## src/rtl/bus_arb4_pkg.sv

```systemverilog
// Shared types, widths and the round-robin pick for the 4-way bus arbiter.
package bus_arb4_pkg;

    localparam int unsigned N_REQ         = 4;
    localparam int unsigned DATA_W        = 16;
    localparam int unsigned SEL_W         = 2;
    localparam int unsigned CNT_W         = 4;
    localparam int unsigned MAX_BURST_DEF = 4;

    typedef enum logic {
        IDLE  = 1'b0,
        GRANT = 1'b1
    } state_t;

    // First set request bit scanning ptr, ptr+1, ... modulo 4.
    function automatic logic [SEL_W-1:0] rr_pick(input logic [N_REQ-1:0] req,
                                                  input logic [SEL_W-1:0] ptr);
        logic [SEL_W-1:0] idx;
        rr_pick = ptr;
        for (int i = N_REQ - 1; i >= 0; i--) begin
            idx = ptr + SEL_W'(i);
            if (req[idx]) rr_pick = idx;
        end
    endfunction

endpackage

```

## src/rtl/bus_arb4_mux16_4.sv

```systemverilog
// 4:1 mux of 16-bit words; the arbiter's shared datapath.
module mux16_4
    import bus_arb4_pkg::*;
(
    input  logic [DATA_W-1:0] in0,
    input  logic [DATA_W-1:0] in1,
    input  logic [DATA_W-1:0] in2,
    input  logic [DATA_W-1:0] in3,
    input  logic [SEL_W-1:0]  sel,
    output logic [DATA_W-1:0] out
);

    always_comb begin
        unique case (sel)
            2'd0:    out = in0;
            2'd1:    out = in1;
            2'd2:    out = in2;
            default: out = in3;
        endcase
    end

endmodule

```

## src/rtl/bus_arb4.sv

```systemverilog
// Round-robin arbiter for four requesters sharing a 16-bit mux, with a
// valid/ready consumer port and a per-grant burst limit.
module bus_arb4
    import bus_arb4_pkg::*;
#(
    parameter int unsigned MAX_BURST = MAX_BURST_DEF
) (
    input  logic              clk,
    input  logic              rst,
    input  logic [N_REQ-1:0]  req,
    input  logic [DATA_W-1:0] in0,
    input  logic [DATA_W-1:0] in1,
    input  logic [DATA_W-1:0] in2,
    input  logic [DATA_W-1:0] in3,
    input  logic              ready,
    output logic [N_REQ-1:0]  gnt,
    output logic [SEL_W-1:0]  sel,
    output logic [DATA_W-1:0] out,
    output logic              valid
);

    localparam logic [CNT_W-1:0] CNT_LAST = CNT_W'(MAX_BURST - 1);

    state_t           state, state_n;
    logic [SEL_W-1:0] ptr, ptr_n;
    logic [CNT_W-1:0] cnt, cnt_n;
    logic [N_REQ-1:0] gnt_n;
    logic [SEL_W-1:0] sel_n;
    logic [SEL_W-1:0] winner;
    logic             xfer;
    logic             others;

    // Owner data is valid only while the owner still requests.
    assign valid  = (state == GRANT) && req[sel];
    assign xfer   = valid && ready;
    assign others = |(req & ~gnt);
    assign winner = rr_pick(req, ptr);

    always_ff @(posedge clk) begin
        if (rst) begin
            state <= IDLE;
            ptr   <= '0;
            cnt   <= '0;
            gnt   <= '0;
            sel   <= '0;
        end else begin
            state <= state_n;
            ptr   <= ptr_n;
            cnt   <= cnt_n;
            gnt   <= gnt_n;
            sel   <= sel_n;
        end
    end

    always_comb begin
        state_n = state;
        ptr_n   = ptr;
        cnt_n   = cnt;
        gnt_n   = gnt;
        sel_n   = sel;
        unique case (state)
            IDLE: begin
                gnt_n = '0;
                if (|req) begin
                    gnt_n   = N_REQ'(1) << winner;
                    sel_n   = winner;
                    cnt_n   = '0;
                    state_n = GRANT;
                end
            end
            default: begin
                // Owner dropping its request wins over the burst limit.
                if (!req[sel] || (xfer && (cnt == CNT_LAST) && others)) begin
                    ptr_n   = sel + SEL_W'(1);
                    gnt_n   = '0;
                    cnt_n   = '0;
                    state_n = IDLE;
                end else if (xfer) begin
                    cnt_n = (cnt == CNT_LAST) ? '0 : cnt + CNT_W'(1);
                end
            end
        endcase
    end

    mux16_4 u_mux (
        .in0 (in0),
        .in1 (in1),
        .in2 (in2),
        .in3 (in3),
        .sel (sel),
        .out (out)
    );

endmodule

```

## config.mk

```make
export PLATFORM = ihp-sg13g2
export DESIGN_NAME = bus_arb4
export DESIGN_NICKNAME = d
export VERILOG_FILES = /design/src/rtl/bus_arb4_pkg.sv /design/src/rtl/bus_arb4_mux16_4.sv /design/src/rtl/bus_arb4.sv
export SDC_FILE = /design/constraint.sdc
export NUM_CORES = 1
export LEC_CHECK = 0
export BUFFER_PORTS_ARGS = -buffer_cell sg13g2_buf_2
export CAP_MARGIN = 0
export CELL_PAD_IN_SITES_DETAIL_PLACEMENT = 1
export CELL_PAD_IN_SITES_GLOBAL_PLACEMENT = 2
export CORE_MARGIN = 20
export CORE_UTILIZATION = 27
export CTS_CLUSTER_SIZE = 6
export DETAILED_ROUTE_END_ITERATION = 10
export PLACE_DENSITY_LB_ADDON = 0.1
export SKIP_CTS_REPAIR_TIMING = 1
export SYNTH_ARGS = -nofsm -noshare
export SYNTH_HDL_FRONTEND = slang
export SYNTH_SLANG_ARGS = --single-unit
export TNS_END_PERCENT = 20
```

## constraint.sdc

```tcl
create_clock -name clk -period 1.5 [get_ports clk]
set_input_delay 0.15 -clock clk [delete_from_list [all_inputs] [get_ports clk]]
set_output_delay 0.15 -clock clk [all_outputs]
set_load 0.1 [all_outputs]
```

==> run summary, run 1 <==
Slew Limit Fails: 0
Kind of critical path: flop to output port
DRT Metal2 WL: 4979 um
Chip Width: 128.7 um
Routed wire per std cell: 32.77 um
IO Port Bufs: 93
Synth Area per Inst: 17.43 um2
CP Data Arrival Time: 1.27 ns
PnR Total Power: 1.342 mW
Synth cell types: 26
Detailed placer's ending HPWL: 6832 um
Die Footprint: 0.01658 mm2
Clk slew on worst S/H paths: 0.05 ns
Fmax: 706.6 MHz
Initial antenna violation count: 0
Max-fanout violation count: 0
Crit start category: flop
N_taps: 0
RSZ-0062 raised after global routing: no
Global Route Usage Sum: 6.288%
Final instance area: 0.003202 mm2
Synth Instances: 122
Reg2Reg Depth: 5
FF-to-FF Start: sel[0]
PwrDens: 419.2 mW/mm2
First-pass GRT wire length: 11290 um
Worst EP required: 1.35 ns
Critical path origin: sel[0]
ANT cells: 0
#FFs+latches synth: 13
Final Util: 43.60%
Routed wl Metal3: 2506 um
Antenna viol nets, final: 0
Seq/Total Area, Yosys: 29.95%
Pleak: 253.6 nW
1st-pass router iterations: 4
CTS Sinks: 13
Initial Util: 28.95%
Measured slew at the worst slew-check pin: 0.3575 ns
CP endpoint kind: output port
Hold slack: 0.1077 ns
Root buffer cell: buf_4
Status: finished clean
Worst skew pair latency: 0.18 ns
Crit share post-route: 94.35%
Total core area: 0.007345 mm2
Final nets: 306
GPL Wtd Cong: 0.4654
Final setup vio count: 0
Number of remaining DRC errors: 0
Relative slew margins: 85.74%
DR vias: 1325
Hold crit path type: input pin to flop
Ys Warns: 1
Hold_sp: rst
Clk_skew: 0.001382 ns
H-tree Lvls: 1
Pin count of the biggest net entering global routing: 9
Max cap viols: 0
Core Rows: 22
CTS tree: done
Placed Area: 0.003152 mm2
Area delta synth->final: 50.60%
Worst hold stages: 2
Tmin final: 1.415 ns
Worst Path Max Fanout: 8
Share of cells above drive strength 1: 42.74%
Peak VDD IR: 0.006509 V
Vias in the first global route: 1470
Drt first-iter violations: 85
I/O pin count: 94
Clock Tree Buf Depth: 2
Metal4 wire length: 183 um
Vias/cell: 5.662
Total grt overflow: 0
Final Hold Fails: 0
Cts bufs inserted: 3
WL final: 7669 um
DIE HEIGHT: 128.7 um
Cell Area, Synth: 0.002126 mm2
## cell usage after synthesis (all sizes together)
library cell	count	share of area (%)
mux2	4	3.4
nand4	2	1.0
and3	1	0.60
a22oi	5	2.6
nor2b	7	3.0
a21oi	9	4.1
o21ai	6	2.6
nand2	6	2.0
nand2b	12	5.1
nand3	1	0.43
nor3	3	1.3
or2	1	0.43
inv	4	1.0
dfrbpq	13	30
nand3b	3	1.8
or3	2	1.2
tiehi	1	0.34
a221oi	2	1.4
xnor2	1	0.68
nor4	1	0.51
mux4	16	29
and2	3	1.3
buf	6	2.2
nor2	13	4.4
## state kept, by name (all words and copies together), names as in the netlist
signal  count
cnt         4
gnt         4
ptr         2
sel         2
state       1
## cells in the final DEF, fill, tap and decap left out
cell type	count
or2_1	1
mux2_1	4
buf_2	92
nor4_1	1
nor2b_1	7
and3_1	1
a22oi_1	5
o21ai_1	6
dfrbpq_1	11
tiehi	13
inv_1	5
buf_1	8
a221oi_1	2
nor3_1	3
buf_4	3
or3_1	2
nand4_1	2
buf_16	2
nor2_1	13
a21oi_1	8
nand2b_1	12
nand3_1	1
nand2_1	6
xnor2_1	1
mux4_1	16
and2_1	3
nand3b_1	3
dfrbpq_2	2
a21oi_2	1
## path summary, 6_finish.rpt
path	end	slack, ns
worst max register to register	cnt[3]	0.27
worst min register to register	gnt[2]	0.32
worst min-delay path	cnt[2]	0.11
worst max-delay path	out[10]	0.08
## final cells by class
class                   instances  area, um2
tie cells                      13      94.35
inverters                       4      21.77
multi-input cells              98       1413
clock buffers                   3      43.55
fillers                       543       4142
repair buffers                102      983.4
flip-flops and latches         13      640.5
clock inverters                 1      5.443
## critical path, cell delays in order (launching register included)
cell	delay, ns
dfrbpq_2	0.21
buf_1	0.20
buf_2	0.21
mux4_1	0.26
buf_2	0.20
## metal layers
metal,part of all wire (%),vias up,global-route usage (%)
Metal4,2.4,0,0.1725
Metal5,0,-,0
Metal3,33,22,7.736
Metal1,-,695,-
Metal2,65,608,18.63
## metrics by stage
stage	setup TNS (ns)	instances	setup slack, ns
global route	0	234	0.01049
floorplan	0	134	0.02948
global placement	0	230	0.2378
CTS	-0.02359	234	-0.02359
detailed placement	0	230	0.1907
finish	0	234	0.08475
## kinds of logic after synthesis
logic type	Yosys count	share of synthesized area [%]
flops	13	29.95
simple gates	55	23.12
mux	20	32.08
other cells	1	0.3413
compound gates	22	10.57
buf+inv	10	3.243
xor+xnor	1	0.6827
## power by group
part / switching, mW / total (mW) / internal [mW]
Clock: 0.0852 / 0.162 / 0.0761
Combinational: 0.417 / 0.667 / 0.250
Sequential: 0.0160 / 0.514 / 0.498
Total: 0.518 / 1.34 / 0.824
(Power assumes the default switching activity.)
==> run 2, diff against run 1 <==
--- a/config.mk
+++ b/config.mk
@@ -15,6 +15,7 @@
 export DETAILED_ROUTE_END_ITERATION = 10
 export PLACE_DENSITY_LB_ADDON = 0.1
 export SKIP_CTS_REPAIR_TIMING = 1
+export SLEW_MARGIN = 20
 export SYNTH_ARGS = -nofsm -noshare
 export SYNTH_HDL_FRONTEND = slang
 export SYNTH_SLANG_ARGS = --single-unit
==> constraint.sdc (replaced) <==
create_clock -name clk -period 1.5 [get_ports clk]
set_input_delay 0.075 -clock clk [delete_from_list [all_inputs] [get_ports clk]]
set_output_delay 0.075 -clock clk [all_outputs]
set_load 0.1 [all_outputs]
==> run 2 against run 1 <==
Against the previous run: combinational power shrank 4.6%; global-route usage shrank 0.23 points; register-to-register slack lost 0.04 ns; worst hold slack lost 0.064 ns; utilization shrank 1.1 points; maximum frequency shrank 1.1%; clock power shrank 2%; non-clock buffer count shrank 1; die area is the same; final cell count shrank 0.43%; wire length shrank 0.70%; critical endpoint is now out[7].
==> run summary, run 2 (synthesis results as in run 1) <==
Final Hold Fails: 0
WL final: 7615 um
Worst skew pair latency: 0.18 ns
Core Rows: 22
Root buffer cell: buf_4
Initial Util: 28.95%
Chip Width: 128.7 um
H-tree Lvls: 1
Status: finished clean
Slew Limit Fails: 0
FF-to-FF Start: sel[0]
Final setup vio count: 0
Setup TNS: 0 ns
DRT Metal2 WL: 5081 um
Area delta synth->final: 46.84%
Critical path origin: sel[0]
Metal3 GRT Util: 7.143%
Metal4 GRT Util: 0.08623%
Crit share post-route: 95.38%
Most used cell, CP: buf_2
DR vias: 1325
Number of remaining DRC errors: 0
CP max-delay cell: mux4_1
Inst Count DP: 229
Routed wl Metal3: 2467 um
Vias in the first global route: 1431
Hold_sp: rst
Clk_skew: 0.005859 ns
Routed wire per std cell: 32.68 um
GPL Wtd Cong: 0.4667
CP Data Arrival Time: 1.36 ns
Measured slew at the worst slew-check pin: 0.3926 ns
Metal2 Track Usage GR: 18.42%
Biggest regs: cnt x4, gnt x4
Worst Path Max Fanout: 8
GRT Max-Usage Layer: Metal2
IO Port Bufs: 93
Clk slew on worst S/H paths: 0.05 ns
CP peak stage delay: 0.29 ns
Most frequent cells in the layout: buf_2, mux4_1, nor2_1, tiehi, nand2b_1
Global Route Usage Sum: 6.057%
Cell Count, Final, Fillers Out: 233
DIE HEIGHT: 128.7 um
Peak VDD IR: 0.002339 V
CP endpoint kind: output port
Vias/cell: 5.687
Max-fanout violation count: 0
Fillers: 543
Antenna viol nets, final: 0
Share of cells above drive strength 1: 42.92%
Initial antenna violation count: 0
1st-pass router iterations: 4
Commonest non-fill, non-tap cell in the layout: buf_2
CTS tree: done
Fmax: 699.0 MHz
Relative slew margins: 84.34%
Max cap viols: 0
Drt first-iter violations: 65
Pleak: 257.0 nW
Total grt overflow: 0
PwrDens: 419.3 mW/mm2
Cells along the critical path: buf_2, buf_1, mux4_1, buf_2
Die Footprint: 0.01658 mm2
RSZ-0062 raised after global routing: no
CTS Sinks: 13
Tmin final: 1.431 ns
Clock Tree Buf Depth: 2
I/O pin count: 94
Pin count of the biggest net entering global routing: 9
Kind of critical path: flop to output port
ANT cells: 0
First-pass GRT wire length: 10820 um
Final nets: 305
Cts bufs inserted: 3
Worst EP required: 1.42 ns
Metal4 wire length: 66 um
Crit start category: flop
Total core area: 0.007345 mm2
Hold crit path type: input pin to flop
N_taps: 0
Detailed placer's ending HPWL: 6832 um
## run 2: cell type report
| cell class | instances | area, um2 | share of cell area (%) |
|---|---|---|---|
| Clock buffer | 3 | 43.55 | 1.395 |
| Clock inverter | 1 | 5.443 | 0.1743 |
| Inverter | 4 | 21.77 | 0.6973 |
| Multi-Input combinational cell | 98 | 1413 | 45.26 |
| Sequential cell | 13 | 640.5 | 20.51 |
| Tie cell | 13 | 94.35 | 3.022 |
| Timing Repair Buffer | 101 | 903.6 | 28.94 |
## run 2: path summary, 6_finish.rpt
kind	to	depth (start not counted)	slack, ns
setup / recovery	out[7]	4	0.07
hold / removal	cnt[2]	2	0.04
setup reg to reg	cnt[3]	5	0.23
hold reg to reg	gnt[0]	2	0.33
## run 2: where the power goes
group / switching [mW] / internal [mW]
Sequential: 0.0181 / 0.498
Clock: 0.0816 / 0.0760
Combinational: 0.410 / 0.225
Total: 0.510 / 0.799
## run 2: worst max-delay path, delay by kind of cell (launching register included)
| kind | cells | cell delay, ns |
|---|---|---|
| DFF | 1 | 0.25 |
| buffers and inverters | 3 | 0.64 |
| muxes | 1 | 0.29 |
## run 2: layer usage
layer / share of wire [%] / vias to the layer above
Metal3: 32 / 11
Metal5: 0 / -
Metal1: - / 695
Metal2: 67 / 619
Metal4: 0.87 / 0
## run 2: through the flow
stage | instance area (um2) | setup WS, ns | total power, mW | hold WS, ns | util, %
detailed placement | 3074 | 0.2570 | 1.160 | 0.2339 | 41.85
global route | 3123 | 0.006237 | 1.355 | 0.04037 | 42.51
finish | 3123 | 0.06932 | 1.309 | 0.04335 | 42.51
floorplan | 2217 | 0.1045 | 0.9952 | 0.2879 | -
global placement | 3074 | 0.2942 | 1.151 | 0.2215 | 41.85
CTS | 3123 | 0.06204 | 1.318 | 0.03695 | 42.51
==> run 3, diff against run 2 <==
--- a/config.mk
+++ b/config.mk
@@ -5,16 +5,16 @@
 export SDC_FILE = /design/constraint.sdc
 export NUM_CORES = 1
 export LEC_CHECK = 0
+export ABC_AREA = 1
 export BUFFER_PORTS_ARGS = -buffer_cell sg13g2_buf_2
 export CAP_MARGIN = 0
 export CELL_PAD_IN_SITES_DETAIL_PLACEMENT = 1
 export CELL_PAD_IN_SITES_GLOBAL_PLACEMENT = 2
 export CORE_MARGIN = 20
-export CORE_UTILIZATION = 27
+export CORE_UTILIZATION = 25
 export CTS_CLUSTER_SIZE = 6
 export DETAILED_ROUTE_END_ITERATION = 10
 export PLACE_DENSITY_LB_ADDON = 0.1
-export SKIP_CTS_REPAIR_TIMING = 1
 export SLEW_MARGIN = 20
 export SYNTH_ARGS = -nofsm -noshare
 export SYNTH_HDL_FRONTEND = slang
==> run 3 against run 2 <==
Against the previous run: flip-flop and latch count unchanged; final cell count rose by 34%; sequential power is 9.5% higher; combinational power rose by 100%; setup slack better by 0.17 ns; non-clock buffer count rose by 3; critical endpoint is now out[14]; utilization decreased by 4.5 points; wire length is 9.2% higher; clock-buffer cell count stayed put; register-to-register slack improved by 0.05 ns; synthesized cell count up 62%.
==> run summary, run 3 <==
Status: finished clean
Ys Warns: 1
CP bufs+invs: 3
Cell Count, Final, Fillers Out: 312
Routed wire per std cell: 26.66 um
CP max-delay cell: dfrbpq_2
I/O pin count: 94
Initial Util: 26.53%
Metal4 wire length: 72 um
Clock Tree Buf Depth: 2
Worst hold stages: 2
Final Hold Fails: 0
CTS tree: done
Pleak: 312.8 nW
Max-fanout violation count: 0
Kind of critical path: flop to output port
Synth cell types: 24
Final Util: 38.04%
1st-pass router iterations: 4
Most common cell in the netlist: nand2_1
H-tree Lvls: 1
Measured slew at the worst slew-check pin: 0.2291 ns
Worst EP required: 1.42 ns
CP top delay family: buffers and inverters
Cts bufs inserted: 3
Total core area: 0.008666 mm2
PnR Total Power: 2.005 mW
Reg2Reg Depth: 11
CP peak stage delay: 0.23 ns
WL final: 8318 um
Metal2 Track Usage GR: 17.21%
Setup TNS: 0 ns
Number of remaining DRC errors: 0
Vias in the first global route: 1736
Worst skew pair latency: 0.18 ns
Cell Area, Synth: 0.002299 mm2
Initial antenna violation count: 0
Cells along the critical path: inv_2, nor2_2, buf_1, a22oi_1, nand2_1, buf_2
Crit share post-route: 84.31%
DRT Metal2 WL: 5319 um
Biggest regs: cnt x4, gnt x4
Tmin final: 1.265 ns
Die Footprint: 0.01847 mm2
Routed wl Metal3: 2926 um
N_taps: 0
CP endpoint kind: output port
Most frequent cells in the layout: buf_2, nand2_1, a22oi_1
Final instance area: 0.003297 mm2
Detailed placer's ending HPWL: 7294 um
Synth Instances: 198
Synth Flop Type: dfrbpq_1
Clk_skew: 0.003081 ns
FF-to-FF Start: ptr[0]
Inst Count DP: 308
ANT cells: 0
Relative slew margins: 90.86%
Post-CTS Resized: 0
Reg-to-reg endpoint: gnt[0]
Pre-CTS setup slack: 0.2879 ns
GRT Max-Usage Layer: Metal2
Hold crit path type: input pin to flop
Metal4 GRT Util: 0%
Drt first-iter violations: 80
Post-CTS Setup Repair Bufs: 0
Fmax: 790.7 MHz
Hold endpoint: gnt[2]
CP Data Arrival Time: 1.19 ns
Worst Path Max Fanout: 7
Core Rows: 24
First-pass GRT wire length: 12080 um
Synth area leader: dfrbpq_1
Hold slack: 0.04472 ns
RSZ-0062 raised after global routing: no
Peak VDD IR: 0.004064 V
Clk slew on worst S/H paths: 0.05 ns
DIE HEIGHT: 135.9 um
Metal3 GRT Util: 7.777%
Share of cells above drive strength 1: 40.38%
Synth Area per Inst: 11.61 um2
Seq/Total Area, Yosys: 27.72%
Ranking of synthesized cells by area: dfrbpq_1, nand2_1, a22oi_1
Crit start category: flop
Antenna viol nets, final: 0
Final WS setup: 0.2354 ns
#FFs+latches synth: 13
Slew Limit Fails: 0
Chip Width: 135.9 um
Vias/cell: 5.455
Commonest cells in the netlist: nand2_1, a22oi_1, nor2_1, a21oi_1, dfrbpq_1
Hold_buf cts: 0
DR vias: 1702
Global Route Usage Sum: 5.945%
Max cap viols: 0
Pin count of the biggest net entering global routing: 9
Critical path origin: sel[1]
Area delta synth->final: 43.41%
Final setup vio count: 0
PwrDens: 608.2 mW/mm2
R2R Setup Slk: 0.28 ns
Final nets: 384
CTS Sinks: 13
Post-synth top area share: 27.72%
GPL Wtd Cong: 0.4717
Hold_sp: rst
Commonest non-fill, non-tap cell in the layout: buf_2
IO Port Bufs: 93
Total grt overflow: 0
Placed Area: 0.003248 mm2
Root buffer cell: buf_4
-- run 3: changes by cell type after synthesis, sizes merged, moves of 3 or more --
cell    delta
nor3       +5
nor2b      -6
mux2       -4
mux4      -16
nor2       +5
nand2b     -9
nand3b     -3
nand2     +55
a22oi     +24
inv       +15
nand3     +10
a21oi      +6
-- run 3: final cells by class --
type / instances / area [um2]
clock buffer: 3 / 43.55
sequential: 13 / 640.5
timing repair buffer: 104 / 925.3
multi-input combinational: 159 / 1457
clock inverter: 1 / 5.443
tie: 13 / 94.35
inverter: 19 / 130.6
fill: 716 / 5369
-- run 3: cells by family after synthesis --
logic type | share of synthesized area [%]
AOI/OAI and AO/OA | 22.46
xor gates and xnor gates | 2.527
and+or+nand+nor | 37.90
buffers and inverters | 9.081
other | 0.3159
DFF | 27.72
-- run 3: how the worst max path moves through the flow --
stage | slack [ns] | cells past startpoint | end
after detailed placement | 0.29 | 11 | gnt[2]
after floorplan | -0.02 | 6 | out[0]
final | 0.24 | 6 | out[14]
after global routing | 0.11 | 11 | gnt[1]
after global placement | 0.30 | 11 | gnt[2]
after CTS | 0.21 | 6 | out[14]
-- run 3: per-layer routing --
layer   vias to the layer above  share of wire, %
Metal1                      903                 -
Metal2                      783                64
Metal3                       16                35
Metal4                        0              0.87
Metal5                        -                 0
-- run 3: power by group --
group          switching, mW  internal (mW)  total (mW)
Sequential            0.0337          0.532       0.565
Combinational          0.971          0.309        1.28
Clock                 0.0836         0.0761       0.160
-- run 3: worst reg2reg max path, stage delays in order, from the launching register on --
cell and delay (ns):
dfrbpq_1 0.20, buf_2 0.15, nor2_1 0.08, nor3_1 0.17, nor2_1 0.06, nand2_1 0.05
nand2_2 0.07, nand2_2 0.05, nand2_2 0.05, nand2_2 0.05, nand3_1 0.08, a21oi_1 0.08
